This design was run with a modified .lib file in place of the original IHP SG13G2 PDK's. Gate delays, capacitances and power were changed (see the excerpt below), so these are not the results of the original IHP SG13G2. The PDK's .lef, .gds and wire RC files are unchanged.

===== src/rtl/traffic_conflict_monitor.sv =====
// Safety monitor between the signal controller and the lamp drivers: passes legal
// light/arrow codes through with one cycle of latency, latches a fault and flashes red otherwise.
module traffic_conflict_monitor #(
    parameter int PERSIST    = 2,
    parameter int MIN_YELLOW = 2,
    parameter int FLASH_HALF = 4,
    parameter int ALL_RED    = 4
) (
    input  logic       clk,
    input  logic       reset,
    input  logic [2:0] north_light_in,
    input  logic [2:0] south_light_in,
    input  logic [2:0] east_light_in,
    input  logic [2:0] west_light_in,
    input  logic       north_left_arrow_in,
    input  logic       north_right_arrow_in,
    input  logic       south_left_arrow_in,
    input  logic       south_right_arrow_in,
    input  logic       east_left_arrow_in,
    input  logic       east_right_arrow_in,
    input  logic       west_left_arrow_in,
    input  logic       west_right_arrow_in,
    input  logic       fault_clear,
    output logic [2:0] north_light,
    output logic [2:0] south_light,
    output logic [2:0] east_light,
    output logic [2:0] west_light,
    output logic       north_left_arrow,
    output logic       north_right_arrow,
    output logic       south_left_arrow,
    output logic       south_right_arrow,
    output logic       east_left_arrow,
    output logic       east_right_arrow,
    output logic       west_left_arrow,
    output logic       west_right_arrow,
    output logic       fault,
    output logic [2:0] fault_code
);

    localparam int PW   = $clog2(PERSIST + 1);
    localparam int CMAX = (FLASH_HALF > ALL_RED) ? FLASH_HALF : ALL_RED;
    localparam int CW   = $clog2(CMAX + 1);
    localparam int YW   = $clog2(MIN_YELLOW + 1);

    localparam logic [PW-1:0] PERSIST_C   = PW'(PERSIST);
    localparam logic [PW-1:0] PERS_ONE    = PW'(1);
    localparam logic [YW-1:0] MIN_Y_C     = YW'(MIN_YELLOW);
    localparam logic [YW-1:0] YEL_ONE     = YW'(1);
    localparam logic [CW-1:0] CNT_ONE     = CW'(1);
    localparam logic [CW-1:0] ALL_RED_END = CW'(ALL_RED - 1);
    localparam logic [CW-1:0] FLASH_END   = CW'(FLASH_HALF - 1);

    localparam logic [2:0] RED    = 3'b100;
    localparam logic [2:0] YELLOW = 3'b010;
    localparam logic [2:0] GREEN  = 3'b001;
    localparam logic [2:0] DARK   = 3'b000;

    typedef enum logic [1:0] {
        RECOVER = 2'd0,
        MONITOR = 2'd1,
        FAULT   = 2'd2
    } state_t;

    // Approach index: 0 north, 1 south, 2 east, 3 west; i^1 is the opposing approach.
    logic [3:0][2:0]    light_in_s;
    logic [3:0]         left_in_s, right_in_s;
    state_t             state_r, state_s;
    logic [CW-1:0]      cnt_r, cnt_s;
    logic               phase_r, phase_s;
    logic [PW-1:0]      pers_r, pers_s;
    logic [3:0][2:0]    prev_r, prev_s;
    logic [3:0][YW-1:0] yel_r, yel_s;
    logic               fault_r, fault_s;
    logic [2:0]         code_r, code_s;
    logic [3:0][2:0]    light_r, light_s;
    logic [3:0]         left_r, left_s, right_r, right_s;
    logic [6:1]         viol_s;
    logic               level_s, event_s;

    function automatic logic code_legal(input logic [2:0] c);
        case (c)
            RED, YELLOW, GREEN: return 1'b1;
            default:            return 1'b0;
        endcase
    endfunction

    function automatic logic [2:0] first_code(input logic [6:1] v);
        logic [2:0] c;
        c = 3'd0;
        for (int k = 6; k >= 1; k--) begin
            if (v[k]) c = 3'(k);
            else      c = c;
        end
        return c;
    endfunction

    assign light_in_s = {west_light_in, east_light_in, south_light_in, north_light_in};
    assign left_in_s  = {west_left_arrow_in, east_left_arrow_in, south_left_arrow_in, north_left_arrow_in};
    assign right_in_s = {west_right_arrow_in, east_right_arrow_in, south_right_arrow_in, north_right_arrow_in};

    // Level and event violation detection on the sampled inputs.
    always_comb begin
        viol_s    = 6'b000000;
        viol_s[2] = ((light_in_s[0] != RED) || (light_in_s[1] != RED)) &&
                    ((light_in_s[2] != RED) || (light_in_s[3] != RED));
        for (int i = 0; i < 4; i++) begin
            viol_s[1] = viol_s[1] | ~code_legal(light_in_s[i]);
            viol_s[3] = viol_s[3] | ((left_in_s[i] | right_in_s[i]) & (light_in_s[i] != GREEN));
            viol_s[4] = viol_s[4] | ((prev_r[i] == GREEN) & (light_in_s[i] == RED));
            viol_s[5] = viol_s[5] | ((prev_r[i] == YELLOW) & (light_in_s[i] == RED) & (yel_r[i] < MIN_Y_C));
            viol_s[6] = viol_s[6] | (right_in_s[i] & (light_in_s[i ^ 1] != RED));
        end
    end

    assign level_s = viol_s[1] | viol_s[2] | viol_s[3] | viol_s[6];
    assign event_s = viol_s[4] | viol_s[5];

    // Next-state, history and lamp output selection.
    always_comb begin
        state_s = state_r;
        cnt_s   = cnt_r;
        phase_s = phase_r;
        pers_s  = pers_r;
        prev_s  = prev_r;
        yel_s   = yel_r;
        fault_s = fault_r;
        code_s  = code_r;
        light_s = {4{RED}};
        left_s  = 4'b0000;
        right_s = 4'b0000;
        case (state_r)
            RECOVER: begin
                if (cnt_r == ALL_RED_END) begin
                    state_s = MONITOR;
                    cnt_s   = '0;
                    prev_s  = light_in_s;
                    yel_s   = '0;
                    pers_s  = '0;
                    light_s = light_in_s;
                    left_s  = left_in_s;
                    right_s = right_in_s;
                end else begin
                    cnt_s = cnt_r + CNT_ONE;
                end
            end
            MONITOR: begin
                if (level_s) pers_s = (pers_r == PERSIST_C) ? pers_r : pers_r + PERS_ONE;
                else         pers_s = '0;
                prev_s = light_in_s;
                for (int i = 0; i < 4; i++) begin
                    if (light_in_s[i] == YELLOW) yel_s[i] = (yel_r[i] == MIN_Y_C) ? yel_r[i] : yel_r[i] + YEL_ONE;
                    else                         yel_s[i] = '0;
                end
                if (event_s || (pers_s == PERSIST_C)) begin
                    state_s = FAULT;
                    fault_s = 1'b1;
                    code_s  = first_code(viol_s);
                    cnt_s   = '0;
                    phase_s = 1'b0;
                end else begin
                    light_s = light_in_s;
                    left_s  = left_in_s;
                    right_s = right_in_s;
                end
            end
            FAULT: begin
                if (fault_clear) begin
                    state_s = RECOVER;
                    fault_s = 1'b0;
                    code_s  = 3'd0;
                    cnt_s   = '0;
                    phase_s = 1'b0;
                end else if (cnt_r == FLASH_END) begin
                    cnt_s   = '0;
                    phase_s = ~phase_r;
                end else begin
                    cnt_s = cnt_r + CNT_ONE;
                end
                light_s = phase_s ? {4{DARK}} : {4{RED}};
            end
            default: begin
                state_s = RECOVER;
                cnt_s   = '0;
                phase_s = 1'b0;
                fault_s = 1'b0;
                code_s  = 3'd0;
            end
        endcase
    end

    // State, history and registered lamp outputs with synchronous active-low reset.
    always_ff @(posedge clk) begin
        if (!reset) begin
            state_r <= RECOVER;
            cnt_r   <= '0;
            phase_r <= 1'b0;
            pers_r  <= '0;
            prev_r  <= {4{RED}};
            yel_r   <= '0;
            fault_r <= 1'b0;
            code_r  <= 3'd0;
            light_r <= {4{RED}};
            left_r  <= 4'b0000;
            right_r <= 4'b0000;
        end else begin
            state_r <= state_s;
            cnt_r   <= cnt_s;
            phase_r <= phase_s;
            pers_r  <= pers_s;
            prev_r  <= prev_s;
            yel_r   <= yel_s;
            fault_r <= fault_s;
            code_r  <= code_s;
            light_r <= light_s;
            left_r  <= left_s;
            right_r <= right_s;
        end
    end

    assign north_light       = light_r[0];
    assign south_light       = light_r[1];
    assign east_light        = light_r[2];
    assign west_light        = light_r[3];
    assign north_left_arrow  = left_r[0];
    assign south_left_arrow  = left_r[1];
    assign east_left_arrow   = left_r[2];
    assign west_left_arrow   = left_r[3];
    assign north_right_arrow = right_r[0];
    assign south_right_arrow = right_r[1];
    assign east_right_arrow  = right_r[2];
    assign west_right_arrow  = right_r[3];
    assign fault             = fault_r;
    assign fault_code        = code_r;

endmodule


===== config.mk =====
export PLATFORM = ihp-sg13g2
export DESIGN_NAME = traffic_conflict_monitor
export DESIGN_NICKNAME = d
export VERILOG_FILES = /design/src/rtl/traffic_conflict_monitor.sv
export SDC_FILE = /design/constraint.sdc
export NUM_CORES = 1
export LEC_CHECK = 0
export CAP_MARGIN = 20
export CORE_AREA = 25 25 135 138
export CTS_CLUSTER_SIZE = 8
export DETAILED_ROUTE_END_ITERATION = 16
export DIE_AREA = 0 0 160 163
export DONT_BUFFER_PORTS = 1
export LIB_FILES = /design/modified/sg13g2_stdcell_typ_1p20V_25C.lib
export PLACE_DENSITY_LB_ADDON = 0.05
export SLEW_MARGIN = 10
export SYNTH_ARGS = -nofsm -noshare
export SYNTH_HDL_FRONTEND = slang
export SYNTH_SLANG_ARGS = --single-unit

===== constraint.sdc =====
create_clock -name clk -period 1.5 [get_ports clk]
set_input_delay 0.075 -clock clk [delete_from_list [all_inputs] [get_ports clk]]
set_output_delay 0.075 -clock clk [all_outputs]
set_load 0.1 [all_outputs]

===== ihp-sg13g2_excerpts/config.mk =====
# Excerpt of ihp-sg13g2/config.mk
# A value set with ?= is a default, which the design's own settings replace.
export DONT_USE_CELLS += \
sg13g2_lgcp_1 \
sg13g2_sighold \
sg13g2_slgcp_1 \
sg13g2_dfrbp_2
export IO_PLACER_V ?= Metal2
export IO_PLACER_H ?= Metal3
export MIN_ROUTING_LAYER    ?= Metal2
export MAX_ROUTING_LAYER    ?= Metal5

===== ihp-sg13g2_excerpts/tech.lef =====
# Excerpt of ihp-sg13g2/lef/sg13g2_tech.lef
LAYER Metal2
  TYPE ROUTING ;
  DIRECTION VERTICAL ;
  PITCH 0.48 ;
  WIDTH 0.20 ;
END Metal2
LAYER Metal3
  TYPE ROUTING ;
  DIRECTION HORIZONTAL ;
  PITCH 0.42 ;
  WIDTH 0.20 ;
END Metal3
LAYER Metal4
  TYPE ROUTING ;
  DIRECTION VERTICAL ;
  PITCH 0.48 ;
  WIDTH 0.20 ;
END Metal4
LAYER Metal5
  TYPE ROUTING ;
  DIRECTION HORIZONTAL ;
  PITCH 0.42 ;
  WIDTH 0.20 ;
END Metal5
# Excerpt of ihp-sg13g2/lef/sg13g2_stdcell.lef
SITE CoreSite
  CLASS CORE ;
  SIZE 0.48 BY 3.78 ;
END CoreSite

===== ihp-sg13g2_excerpts/setRC.tcl =====
# Excerpt of ihp-sg13g2/setRC.tcl
# kohm/um and pF/um, for estimates until the routed wires are extracted.
set_layer_rc -layer Metal2 -resistance 2.53519E-03 -capacitance 1.69121E-04
set_layer_rc -layer Metal3 -resistance 1.54329E-03 -capacitance 1.82832E-04
set_layer_rc -layer Metal4 -resistance 6.31424E-04 -capacitance 1.66454E-04
set_layer_rc -layer Metal5 -resistance 6.84051E-04 -capacitance 8.57431E-05
set_wire_rc -signal -resistance 2.07259E-03 -capacitance 1.73072E-04
set_wire_rc -clock -resistance 2.48603E-03 -capacitance 1.44812E-04

===== ihp-sg13g2_excerpts/modified/cells.lib =====
/* Modified .lib (not the original IHP SG13G2 values) */
/* An excerpt, not the whole library; the values are the modified ones that the flow read. Cells:
   for some kinds of gate, the type with the most total area after synthesis (run 1). It also covers
   part of the worst setup path after synthesis (run 1). Some of that path's arcs have their delay
   table, with only the index points near the path's slews and loads. Where several tables fit an
   arc's edges, the slowest sets its delay; tables that set no delay on this path are left out.
   Further tables are examples, with their first few index points only. Everything else is left out.
   */
/* /design/modified/sg13g2_stdcell_typ_1p20V_25C.lib (modified) */
library (sg13g2_stdcell_typ_1p20V_25C) {
  delay_model : table_lookup;
  capacitive_load_unit (1,pf);
  leakage_power_unit : "1pW";
  time_unit : "1ns";
  voltage_unit : "1V";
  input_threshold_pct_fall : 50;
  input_threshold_pct_rise : 50;
  nom_voltage : 1.2;
  output_threshold_pct_fall : 50;
  output_threshold_pct_rise : 50;
  slew_lower_threshold_pct_fall : 20;
  slew_lower_threshold_pct_rise : 20;
  slew_upper_threshold_pct_fall : 80;
  slew_upper_threshold_pct_rise : 80;
  power_lut_template (POWER_7x7ds1) {
    variable_1 : input_transition_time;
    variable_2 : total_output_net_capacitance;
  }
  lu_table_template (TIMING_DELAY_7x7ds1) {
    variable_1 : input_net_transition;
    variable_2 : total_output_net_capacitance;
  }
  power_lut_template (passive_POWER_7x1ds1) {
    variable_1 : input_transition_time;
  }
  cell (sg13g2_a21oi_1) {
    area : 9.072;
    cell_leakage_power : 188.887;
    pin (Y) {
      direction : "output";
      function : "!((A1*A2)+B1)";
      timing () {
        related_pin : "A1";
        timing_sense : negative_unate;
        timing_type : combinational;
        cell_rise (TIMING_DELAY_7x7ds1) {
          index_1 ("0.0186, 0.0966");
          index_2 ("0.001, 0.0234");
          values ( \
            "0.0318989, 0.121518", \
            "0.0494005, 0.14359" \
          );
        }
      }
      internal_power () {
        related_pin : "B1";
        rise_power (POWER_7x7ds1) {
          index_1 ("0.0186, 0.0966, 0.174");
          index_2 ("0.001, 0.0234");
          values ( \
            "0.00233707, 0.00280336", \
            "0.00227512, 0.00254401", \
            "0.0024356, 0.00246423" \
          );
        }
      }
    }
    pin (A1) {
      direction : "input";
      capacitance : 0.00256183;
    }
    pin (A2) {
      direction : "input";
      capacitance : 0.00259207;
    }
    pin (B1) {
      direction : "input";
      capacitance : 0.00244655;
    }
  }
  cell (sg13g2_and2_1) {
    area : 9.072;
    cell_leakage_power : 349.529;
    pin (X) {
      direction : "output";
      function : "(A*B)";
      timing () {
        related_pin : "A";
        timing_sense : positive_unate;
        timing_type : combinational;
        cell_rise (TIMING_DELAY_7x7ds1) {
          index_1 ("0.0186, 0.0966");
          index_2 ("0.001, 0.0234");
          values ( \
            "0.0497231, 0.101311", \
            "0.0738654, 0.126184" \
          );
        }
      }
    }
    pin (A) {
      direction : "input";
      capacitance : 0.00274596;
    }
    pin (B) {
      direction : "input";
      capacitance : 0.00273901;
    }
  }
  cell (sg13g2_buf_4) {
    area : 14.5152;
    cell_leakage_power : 428.44;
    pin (X) {
      direction : "output";
      function : "A";
      timing () {
        related_pin : "A";
        timing_sense : positive_unate;
        timing_type : combinational;
        cell_fall (TIMING_DELAY_7x7ds1) {
          index_1 ("0.0186, 0.0966, 0.174");
          index_2 ("0.001, 0.0936");
          values ( \
            "0.0605713, 0.122847", \
            "0.0968497, 0.160103", \
            "0.120789, 0.186066" \
          );
        }
      }
    }
    pin (A) {
      direction : "input";
      capacitance : 0.00273959;
    }
  }
  cell (sg13g2_dfrbpq_1) {
    area : 48.9888;
    cell_leakage_power : 755.564;
    pin (Q) {
      direction : "output";
      function : "IQ";
      timing () {
        related_pin : "CLK";
        timing_sense : non_unate;
        timing_type : rising_edge;
        cell_fall (TIMING_DELAY_7x7ds1) {
          index_1 ("0.0186, 0.0966");
          index_2 ("0.001, 0.0234, 0.039");
          values ( \
            "0.189771, 0.257215, 0.299789", \
            "0.23603, 0.303629, 0.346372" \
          );
        }
      }
    }
    pin (CLK) {
      direction : "input";
      capacitance : 0.00213265;
      internal_power () {
        rise_power (passive_POWER_7x1ds1) {
          index_1 ("0.0186, 0.0966");
          values ( \
            "0.0112677, 0.0108737" \
          );
        }
      }
    }
    pin (D) {
      direction : "input";
      capacitance : 0.00109311;
    }
    pin (RESET_B) {
      direction : "input";
      capacitance : 0.00391673;
    }
    ff (IQ,IQN) {
      clear : "RESET_B'";
      clocked_on : "CLK";
      next_state : "D";
    }
  }
  cell (sg13g2_inv_1) {
    area : 5.4432;
    cell_leakage_power : 118.446;
    pin (Y) {
      direction : "output";
      function : "!(A)";
      timing () {
        related_pin : "A";
        timing_sense : negative_unate;
        timing_type : combinational;
        cell_rise (TIMING_DELAY_7x7ds1) {
          index_1 ("0.0186, 0.0966");
          index_2 ("0.001, 0.0234, 0.039");
          values ( \
            "0.0152179, 0.0628237, 0.0948214", \
            "0.0294767, 0.0942605, 0.127533" \
          );
        }
      }
    }
    pin (A) {
      direction : "input";
      capacitance : 0.0028101;
    }
  }
  cell (sg13g2_mux2_1) {
    area : 18.144;
    cell_leakage_power : 369.509;
    pin (X) {
      direction : "output";
      function : "(!S*A0)+(S*A1)";
      timing () {
        related_pin : "A0";
        timing_sense : positive_unate;
        timing_type : combinational;
        cell_rise (TIMING_DELAY_7x7ds1) {
          index_1 ("0.0186, 0.0966, 0.174");
          index_2 ("0.001, 0.0234, 0.039");
          values ( \
            "0.0707639, 0.134018, 0.173778", \
            "0.102573, 0.166126, 0.205972", \
            "0.12422, 0.188572, 0.228546" \
          );
        }
      }
    }
    pin (A0) {
      direction : "input";
      capacitance : 0.00294738;
    }
    pin (A1) {
      direction : "input";
      capacitance : 0.00305769;
    }
    pin (S) {
      direction : "input";
      capacitance : 0.00535333;
    }
  }
  cell (sg13g2_nand2_1) {
    area : 7.2576;
    cell_leakage_power : 190.115;
    pin (Y) {
      direction : "output";
      function : "!(A*B)";
      timing () {
        related_pin : "B";
        timing_sense : negative_unate;
        timing_type : combinational;
        cell_fall (TIMING_DELAY_7x7ds1) {
          index_1 ("0.0186, 0.0966");
          index_2 ("0.001, 0.0234");
          values ( \
            "0.0340091, 0.12433", \
            "0.0579036, 0.160108" \
          );
        }
      }
    }
    pin (A) {
      direction : "input";
      capacitance : 0.0026262;
    }
    pin (B) {
      direction : "input";
      capacitance : 0.00271009;
    }
  }
  cell (sg13g2_nor2_1) {
    area : 7.2576;
    cell_leakage_power : 128.531;
    pin (Y) {
      direction : "output";
      function : "!(A+B)";
      internal_power () {
        related_pin : "B";
        rise_power (POWER_7x7ds1) {
          index_1 ("0.0186, 0.0966");
          index_2 ("0.001, 0.0234, 0.039");
          values ( \
            "0.00330643, 0.00392486, 0.00392857", \
            "0.00318295, 0.00354993, 0.00360251" \
          );
        }
      }
    }
    pin (A) {
      direction : "input";
      capacitance : 0.00270621;
    }
    pin (B) {
      direction : "input";
      capacitance : 0.00259796;
    }
  }
  cell (sg13g2_nor4_1) {
    area : 10.8864;
    pin (Y) {
      direction : "output";
      function : "!(A+B+C+D)";
      timing () {
        related_pin : "B";
        timing_sense : negative_unate;
        timing_type : combinational;
        cell_rise (TIMING_DELAY_7x7ds1) {
          index_1 ("0.0186, 0.0966");
          index_2 ("0.001, 0.0234");
          values ( \
            "0.0799006, 0.272028", \
            "0.0979452, 0.290957" \
          );
        }
      }
    }
    pin (A) {
      direction : "input";
      capacitance : 0.00265821;
    }
    pin (B) {
      direction : "input";
      capacitance : 0.00267267;
    }
    pin (C) {
      direction : "input";
      capacitance : 0.00264537;
    }
    pin (D) {
      direction : "input";
      capacitance : 0.00252101;
    }
  }
  cell (sg13g2_o21ai_1) {
    area : 9.072;
    cell_leakage_power : 220.354;
    pin (Y) {
      direction : "output";
      function : "!((A1+A2)*B1)";
      timing () {
        related_pin : "B1";
        timing_sense : negative_unate;
        timing_type : combinational;
        when : "(!A1 * A2)";
        cell_rise (TIMING_DELAY_7x7ds1) {
          index_1 ("0.0186, 0.0966");
          index_2 ("0.001, 0.0234");
          values ( \
            "0.0314536, 0.124636", \
            "0.0599904, 0.176707" \
          );
        }
      }
    }
    pin (A1) {
      direction : "input";
      capacitance : 0.00300068;
    }
    pin (A2) {
      direction : "input";
      capacitance : 0.00297313;
    }
    pin (B1) {
      direction : "input";
      capacitance : 0.00285657;
    }
  }
  cell (sg13g2_or3_1) {
    area : 12.7008;
    cell_leakage_power : 207.269;
    pin (X) {
      direction : "output";
      function : "(A+B+C)";
      timing () {
        related_pin : "A";
        timing_sense : positive_unate;
        timing_type : combinational;
        cell_rise (TIMING_DELAY_7x7ds1) {
          index_1 ("0.0186, 0.0966");
          index_2 ("0.001, 0.0234, 0.039");
          values ( \
            "0.0497084, 0.101792, 0.135448", \
            "0.0811903, 0.133577, 0.167203" \
          );
        }
      }
    }
    pin (A) {
      direction : "input";
      capacitance : 0.00280177;
    }
    pin (B) {
      direction : "input";
      capacitance : 0.00272984;
    }
    pin (C) {
      direction : "input";
      capacitance : 0.00259533;
    }
  }
  cell (sg13g2_tiehi) {
    area : 7.2576;
    cell_leakage_power : 96.3897;
    pin (L_HI) {
      direction : "output";
      function : "1";
    }
  }
  cell (sg13g2_xnor2_1) {
    area : 14.5152;
    cell_leakage_power : 438.226;
    pin (Y) {
      direction : "output";
      function : "!(A^B)";
      timing () {
        related_pin : "A";
        timing_sense : non_unate;
        timing_type : combinational;
        cell_rise (TIMING_DELAY_7x7ds1) {
          index_1 ("0.0186, 0.0966");
          index_2 ("0.001, 0.0234");
          values ( \
            "0.0484125, 0.165909", \
            "0.0729246, 0.194539" \
          );
        }
      }
    }
    pin (A) {
      direction : "input";
      capacitance : 0.00393525;
    }
    pin (B) {
      direction : "input";
      capacitance : 0.00356182;
    }
  }
}

# results with the modified .lib
# After elaboration in Yosys (flattened, before gate mapping)

Cells that the tools add are included.

Flip-flop bits (word level): 52
Input bits: 23
Output and inout port bits: 24
Logic and storage cells: 197

Add/sub/neg operators: 6
$lt $le $gt $ge: 4
Equality and inequality tests: 44
Mux-type cells: 56
Bitwise operators: 49
Reductions and logical operators: 18

Operator list:

| operator              | number |
|---|---|
| $mux W12              | 4 |
| $pmux W12 S3          | 1 |
| $mux W3               | 11 |
| $mux W2               | 15 |
| $eq A3 B2 Y1 const B  | 9 |
| $eq A3 B1 Y1 const B  | 8 |
| $ne A3 B3 Y1 const B  | 8 |
| $pmux W12 S2          | 1 |
| $or A1 B1 Y1          | 23 |
| $and A1 B1 Y1         | 20 |
| $pmux W3 S3           | 2 |
| $reduce_and A3 Y1     | 6 |
| $mux W4               | 4 |
| $pmux W4 S2           | 2 |
| $pmux W8 S2           | 1 |
| $eq A2 B2 Y1 const B  | 7 |
| $eq A3 B3 Y1 const B  | 4 |
| $ne A3 B1 Y1 const B  | 4 |
| $reduce_or A3 Y1      | 4 |
| $add A2 B1 Y2 const B | 5 |
| $mux W1               | 10 |
| $lt A2 B2 Y1 const B  | 4 |
| $mux W8               | 1 |
| $ne A2 B2 Y1 const B  | 3 |
| 11 further kinds      | 20 |

# Longest topological paths before layout

Gate-level depths: netlist (run 1).

Word-level depth: 16
Mapped depth: 9
Depth with buffers taken out: 7

# Least setup slack after synthesis (run 1)

No wires, ideal clock.

Path type: reg2reg
Start point: register state_r[1]
End point: register light_r (netlist bit east_light[2])
Library setup time: 0.161 ns
Arrival: 0.871 ns
Data required time: 1.339 ns
Path slack: 0.467 ns
Stages on the path, launching flop included: 9
Path buffers: 2
Period minus slack after synthesis: 1.033 ns
Cell sequence: dfrbpq_1 -> buf_2 -> inv_1 -> nand2_1 -> nor4_1 -> o21ai_1 -> buf_4 -> o21ai_1 -> o21ai_1

Longest elaborated chain between the ends: 2
Elaborated cells between the ends (all ways): 4
Those cells by class: eq/ne: 2; mux: 1; reduce/logical: 1

Ends and longest elaborated chain:

| item                                       | line | text |
|---|---|---|
| start: declaration                         | 67   | `state_t state_r, state_s;` |
| start signal: assignment                   | 206  | `state_r <= state_s;` |
| $eq A2 B2 Y1, or another cell as far along | 131  | `case (state_r)` |
| $pmux W12 S3 *                             | 131  |  |
| end signal: assignment                     | 202  | `light_r <= {4{RED}};` |
| end signal: assignment                     | 214  | `light_r <= light_s;` |
| end: declaration                           | 75   | `logic [3:0][2:0] light_r, light_s;` |

Every way passes the cells marked *; elsewhere a longest branch is shown, timed or not.
A chain may end at the register's enable or synchronous reset.

# Final worst setup path (run 1)

Start point: input port west_light_in[1]
End point: register light_r (netlist bit east_light[2])

Longest elaborated chain between the ends: 14
Elaborated cells between the ends (all ways): 31
Those cells by class: eq/ne: 6; mux: 5; bitwise: 16; reduce/logical: 4

Ends and longest elaborated chain:

| item                                       | line         | text |
|---|---|---|
| start: declaration                         | 14           | `input logic [2:0] west_light_in,` |
| $eq A3 B3 Y1, or another cell as far along | 81, 109, 110 |  |
| $reduce_or A3 Y1                           | 81           | `case (c)` |
| $mux W1                                    | 81           |  |
| $not A1 Y1                                 | 107          | `viol_s[1] = viol_s[1] \| ~code_legal(light_in_s[i]);` |
| $or A1 B1 Y1                               | 107          |  |
| $or A1 B1 Y1 (3 in series)                 | 115          | `assign level_s = viol_s[1] \| viol_s[2] \| viol_s[3] \| viol_s[6];` |
| $mux W2                                    | 147          | `if (level_s) pers_s = (pers_r == PERSIST_C) ? pers_r : pers_r + PERS_ONE;` |
| $mux W2                                    | 131          |  |
| $eq A2 B2 Y1                               | 154          | `if (event_s \|\| (pers_s == PERSIST_C)) begin` |
| $logic_or A1 B1 Y1 *                       | 154          |  |
| $mux W12 *                                 | 154          |  |
| $pmux W12 S3 *                             | 131          |  |

Every way passes the cells marked *; elsewhere a longest branch is shown, timed or not. The select of a mux whose other input is x is not followed.

# The excerpt's cells in the synthesized netlist (run 1)

Instances and area:

| cell type        | number | total area (um^2) |
|---|---|---|
| dfrbpq_1         | 52     | 2547.4 |
| nor2_1           | 39     | 283.0 |
| a21oi_1          | 31     | 281.2 |
| nand2_1          | 37     | 268.5 |
| o21ai_1          | 20     | 181.4 |
| inv_1            | 22     | 119.8 |
| and2_1           | 9      | 81.6 |
| buf_4            | 4      | 58.1 |
| nor4_1           | 5      | 54.4 |
| xnor2_1          | 3      | 43.5 |
| mux2_1           | 1      | 18.1 |
| or3_1            | 1      | 12.7 |
| tiehi            | 1      | 7.3 |
| other types (17) | 77     | 794.2 |
| all cells        | 302    | 4751.4 |

# Worst setup path after synthesis (run 1), arc by arc

No wires, ideal clock.

Path type: reg2reg
Launch clock arrival: 0.0000 ns

Arcs:

| cell type | arc      | transitions  | input transition (ns) | load (pF) | arc delay (ns) | arrival at the output (ns) |
|---|---|---|---|---|---|---|
| dfrbpq_1  | CLK -> Q | rise -> fall | 0.0000                | 0.0019    | 0.1815         | 0.1815 |
| buf_2     | A -> X   | fall -> fall | 0.0210                | 0.0266    | 0.0937         | 0.2752 |
| inv_1     | A -> Y   | fall -> rise | 0.0513                | 0.0198    | 0.0671         | 0.3424 |
| nand2_1   | B -> Y   | rise -> fall | 0.0674                | 0.0132    | 0.1022         | 0.4446 |
| nor4_1    | B -> Y   | fall -> rise | 0.0907                | 0.0029    | 0.1133         | 0.5578 |
| o21ai_1   | B1 -> Y  | rise -> fall | 0.0886                | 0.0026    | 0.0687         | 0.6266 |
| buf_4     | A -> X   | fall -> fall | 0.0509                | 0.0177    | 0.0869         | 0.7135 |
| o21ai_1   | B1 -> Y  | fall -> rise | 0.0287                | 0.0118    | 0.0813         | 0.7948 |
| o21ai_1   | B1 -> Y  | rise -> fall | 0.1819                | 0.0011    | 0.0764         | 0.8712 |

Arrival: 0.8712 ns
Data required time: 1.3386 ns
Path slack: 0.4674 ns

# results with the modified .lib
==> impl_metrics.ini, run 1 <==
[global_routing]
track_usage = 0.05500
grt_max_degree = 12
antenna_found_initial = 0
overflow = 0
grt_pass1_vias = 2310
grt_pass1_wl_um = 15860

[worst_setup_path]
slowest_delay_ns = 0.40
cp_slowest_cell = dlygate4sd3_1
cp_common_cell = o21ai_1
cp_cell_sequence = dlygate4sd3_1 > inv_1 > a22oi_1 > nor4_1 > and4_1 > o21ai_1 > o21ai_1 > o21ai_1
critical_path_class = primary input to flop
arrival_ns = 1.41
start_kind = primary input
timing.critical_path.to_type = flop
cp.required_ns = 1.56
critical_path.max_fanout = 5

[clock_network]
cts_made_buffers = 9
cts_sinks = 52
cts_buffer_depth = 2
cts_max_level = 3
cts_root_buffer = buf_4
cts_tree = done
clock_latency_ns = 0.22
cts.reportedPaths.clkPinSlew_ns = 0.05

[drt]
vias_per_cell = 5.765
wl_metal4_um = 144
dr.max_layer_used = Metal4
wl_um = 10350
avgRoutedWirePerCell_um = 26.69
dr_wl_metal3_um = 4983
drt_iter0_markers = 131
drc = 0
drt-metal2-wl_um = 5226
dr_total_vias = 2237
first_pass_iters = 4
ant_nets = 0

[sta]
fin_hold_ws_ns = 0.001856
setup-violations-final = 0
rsz0062_at_grt = false
relSlewSlack = 0.7873
fin_skew_ns = 0.01004
worst_slew_pin_slew_ns = 0.5332
fin_crit_ns = 1.355
finalHoldViolCount = 0
setup_ws_ns = 0.1453
slew_violations = 0
fmax_ghz = 0.7382
drv_fanout = 0
finalSetupTns_ns = 0
post-route-period-util = 0.9031

[logic_synthesis]
synth_comb_area_leader = simple AND/OR/NAND/NOR gates
ys.flop_type = dfrbpq_1
netlist_area_um2 = 4752
synth_area_leaders = dfrbpq_1, nor2_1, a21oi_1
synthCells = 302
synth-seq-area-share = 0.5361
ys_types = 30
synth_xor_area_frac = 0.009165
ys_ff_latch = 52
synth_area_leader_cell = dfrbpq_1
synth_top_area_share = 0.5361
synth_simple_gate_area_frac = 0.2478
synth_warnings = 1
muxShareOfSynthArea = 0.003819
avgSynthCellArea_um2 = 15.73
synth_compound_area_frac = 0.1408

[placement]
place_congestion = 0.5297
dp_hpwl_um = 7617
numPortBuffers = 0
detailedPlace.worstSlack_ns = 0.2301

[finish]
layout-drive-gt1-share = 0.03866
layout_common_cells = dfrbpq_1, tiehi, nor2_1
n_fill_cell = 741
diodes = 0
nets = 409
area.growth.synth_to_final_pct = 17.75

[power]
p_leak_nw = 691.6
power_density_nw_per_um2 = 541.1
peakVddDrop_mv = 8.673

[job]
max-cap-violations = 0

[die]
dieArea_um2 = 26080
die_h_um = 163
floorplan.initialDensity = 0.3961
design.core.area_um2 = 12000
pin_count = 47
tapCellCount = 0
row_count = 29
fp.dieW_um = 160

[run_status]
status = completed

[worst_hold_path]
min-delay-path-class = primary input to flop
-- what timing repair did --
item,in CTS,in global routing
resized for setup,0,0
hold buffers,19,3
hold endpoints to repair,33,3
setup buffers,0,0
-- registers in the layout (all words and copies together) (netlist names) --
name / flops
prev_r: 12
yel_r: 8
left_r: 4
right_r: 4
cnt_r: 3
east_light: 3
fault_code: 3
north_light: 3
south_light: 3
west_light: 3
pers_r: 2
state_r: 2
fault: 1
phase_r: 1
-- cell usage after synthesis, types with 5 or more instances --
master / n
dfrbpq_1: 52
nand3_1: 10
buf_1: 7
nand4_1: 14
nand2_1: 37
a22oi_1: 13
inv_1: 22
nor2b_1: 7
a21oi_1: 31
nand2b_1: 5
o21ai_1: 20
nor2_1: 39
and2_1: 9
nor4_1: 5
-- worst max-delay path: cells and delay by family --
| kind | cells | cell delay (ns) |
|---|---|---|
| AOI/OAI and AO/OA | 4 | 0.50 |
| and+or+nand+nor | 2 | 0.39 |
| buffers and inverters | 2 | 0.44 |
-- metrics by stage --
step | area, um^2 | cells | power, W | utilization
6_report | 5596 | 388 | 0.003028 | 0.4664
5_1_grt | 5596 | 388 | 0.003141 | 0.4664
4_1_cts | 5547 | 385 | 0.003045 | 0.4623
3_5_place_dp | 5069 | 353 | 0.002351 | 0.4226
3_3_place_gp | 5069 | 353 | 0.002351 | 0.4226
2_1_floorplan | 5122 | 353 | 0.002308 | -
-- area by class of cell --
cell class,count,area [um^2],share of cell area
Tie cell,52,377.4,0.06744
Inverter,22,119.8,0.02140
Sequential cell,52,2547,0.4553
Clock buffer,13,166.9,0.02983
Timing Repair Buffer,38,475.4,0.08495
Multi-Input combinational cell,211,1909,0.3411
-- kinds of logic after synthesis --
logic type | Yosys count
XOR/XNOR | 3
buffers and inverters | 38
multiplexers | 1
other | 1
AND/OR/NAND/NOR | 138
AO/OA/AOI/OAI | 69
flip-flops | 52
-- layer usage --
metal   track usage  up-vias
Metal5            0        -
Metal2       0.1316     1015
Metal1            -     1189
Metal3      0.09232       33
Metal4    0.0007010        0
-- worst paths after layout --
path	start	end	slack (ns)	cells past startpoint
max reg2reg	state_r[1]	east_light[2]	0.21	6
min	west_light_in[2]	prev_r[11]	0.002	2
max	west_light_in[1]	east_light[2]	0.15	8
min reg2reg	cnt_r[2]	cnt_r[2]	0.32	2
-- where the power goes --
part / total (W) / internal (W) / switching, W
logic: 0.000279 / 0.000139 / 0.000140
clock network: 0.000646 / 0.000383 / 0.000263
registers: 0.00210 / 0.00198 / 0.000118
total: 0.00303 / 0.00251 / 0.000521
(Power assumes the default switching activity.)
==> run 2, diff against run 1 <==
--- a/config.mk
+++ b/config.mk
@@ -11,6 +11,7 @@
 export DETAILED_ROUTE_END_ITERATION = 16
 export DIE_AREA = 0 0 160 163
 export DONT_BUFFER_PORTS = 1
+export HOLD_SLACK_MARGIN = 0.12
 export LIB_FILES = /design/modified/sg13g2_stdcell_typ_1p20V_25C.lib
 export PLACE_DENSITY_LB_ADDON = 0.05
 export SLEW_MARGIN = 10
==> constraint.sdc (replaced) <==
create_clock -name clk -period 1.6 [get_ports clk]
set_input_delay 0.08 -clock clk [delete_from_list [all_inputs] [get_ports clk]]
set_output_delay 0.08 -clock clk [all_outputs]
set_load 0.1 [all_outputs]
# results with the modified .lib
==> run 2 against run 1 <==
Count of clock-buffer cells in the layout stayed put; via count is 1.7% higher; largest cell class unchanged; wire length is 0.57% higher; die area stayed put; clock skew is 0.0031 ns higher; core utilization is 0.11 points lower; flip-flop and latch count stayed put; worst hold slack better by 0.16 ns; critical path type unchanged; sequential share of layout area is 0.10 points higher; final area is 0.23% lower; clock power is 6.5% lower; final cell count is 0.52% lower.
==> impl_metrics.ini, run 2 (synthesis gave the netlist of run 1 again) <==
[global_routing]
overflow = 0
grt_pass1_vias = 2373
grt_max_degree = 10
track_usage = 0.05659
grt_pass1_wl_um = 16320
antenna_found_initial = 0

[worst_setup_path]
critical_path_class = primary input to flop
critical_path.max_fanout = 5
start_kind = primary input
worst-path-buf-inv = 3
slowest_delay_ns = 0.40
cp_slowest_cell = dlygate4sd3_1
cp_top_family = buffers and inverters
cp_cell_sequence = dlygate4sd3_1 > inv_1 > a22oi_1 > nor4_1 > and4_1 > o21ai_1 > buf_1 > nand2_1 > a21o_1
arrival_ns = 1.43
timing.critical_path.to_type = flop
cp.required_ns = 1.67

[power]
power_density_nw_per_um2 = 508.8
seq_power_share = 0.694
power.share.combinational = 0.094
switchingPower_w = 0.0004921
internal_power_w = 0.002348
p_leak_nw = 694.7
peakVddDrop_mv = 4.736
pwr-share-clk = 0.213
power.switching_fraction = 0.1732

[drt]
dr_wl_metal3_um = 5039
ant_nets = 0
drt-metal2-wl_um = 5148
drt_iter0_markers = 143
dr.max_layer_used = Metal4
wl_um = 10410
avgRoutedWirePerCell_um = 26.98
dr_total_vias = 2276
vias_per_cell = 5.896
drc = 0
wl_metal4_um = 225
first_pass_iters = 4

[sta]
fin_hold_ws_ns = 0.1634
post-route-period-util = 0.8487
drv_fanout = 0
fin_skew_ns = 0.01313
worst_slew_pin_slew_ns = 0.5294
finalSetupTns_ns = 0
fmax_ghz = 0.7364
setup-violations-final = 0
finalHoldViolCount = 0
relSlewSlack = 0.7889
rsz0062_at_grt = false
fin_crit_ns = 1.358
slew_violations = 0

[finish]
area.growth.synth_to_final_pct = 17.49
layout_common_cells = dfrbpq_1, tiehi, nor2_1
largestRegisters = prev_r: 12 flops, yel_r: 8 flops
top_register = prev_r
n_fill_cell = 726
nets = 407
fin_area_um2 = 5583
layout-drive-gt1-share = 0.04145
diodes = 0
largest_register_ff_count = 12
seq_area_um2 = 2547
final_util = 0.4654
multi_input_comb_area_um2 = 1909

[clock_network]
cts_buffer_depth = 2
cts_root_buffer = buf_4
cts_tree = done
cts_made_buffers = 9
clock_latency_ns = 0.22
cts.reportedPaths.clkPinSlew_ns = 0.04
cts_resized = 0
cts_sinks = 52
cts_hold_buf = 22
cts_max_level = 3
cts_setup_buffers = 0

[die]
fp.dieW_um = 160
design.core.area_um2 = 12000
die_h_um = 163
tapCellCount = 0
floorplan.initialDensity = 0.3961
dieArea_um2 = 26080
row_count = 29
pin_count = 47

[worst_hold_path]
min-delay-path-class = primary input to flop

[placement]
place_area_um2 = 5057
numPortBuffers = 0
dp_hpwl_um = 7574
place_congestion = 0.5273

[run_status]
status = completed

[job]
max-cap-violations = 0
## run 2: changes by cell type in the layout (fill, tap and decap cells not counted), sizes merged
cell / previous run / this run
buf: 29 / 27
## run 2: metal layers
| metal | global-route usage | up-vias |
|---|---|---|
| Metal1 | - | 1183 |
| Metal2 | 0.1302 | 1045 |
| Metal3 | 0.09723 | 48 |
| Metal4 | 0.002979 | 0 |
| Metal5 | 0 | - |
## run 2: final cells by class
cell class | count | area share
clock buffer | 13 | 0.02990
timing repair buffer | 36 | 0.08287
multi-input combinational | 211 | 0.3419
sequential | 52 | 0.4563
inverter | 22 | 0.02145
tie | 52 | 0.06760
## run 2: final timing paths
path,start,to,slack [ns],depth (start not counted)
worst max-delay path,west_light_in[1],fault_code[1],0.24,9
worst min-delay path,north_light_in[1],fault_code[1],0.16,6
worst max register to register,yel_r[1],fault_code[1],0.32,8
worst min register to register,cnt_r[2],cnt_r[2],0.31,2
## run 2: power groups by stage
stage,clock network (W),logic [W],registers (W)
floorplan,0,0.000179,0.00198
global placement,0,0.000206,0.00199
detailed placement,0,0.000206,0.00199
CTS,0.000623,0.000264,0.00197
global route,0.000671,0.000300,0.00197
finish,0.000604,0.000266,0.00197
## run 2: worst min-delay path, cell delays in order
cell and delay (ns):
a22oi_1 0.03, nand4_1 0.06, nor2_1 0.05, nand2_1 0.03
a221oi_1 0.03, a21o_1 0.05
## run 2: stage by stage
step,total power [W],setup slack [ns],cells
final,0.002841,0.2420,386
after CTS,0.002858,0.2335,386
after global routing,0.002945,0.1147,386
after floorplan,0.002164,0.5674,353
after detailed placement,0.002201,0.3298,351
after global placement,0.002201,0.3290,351
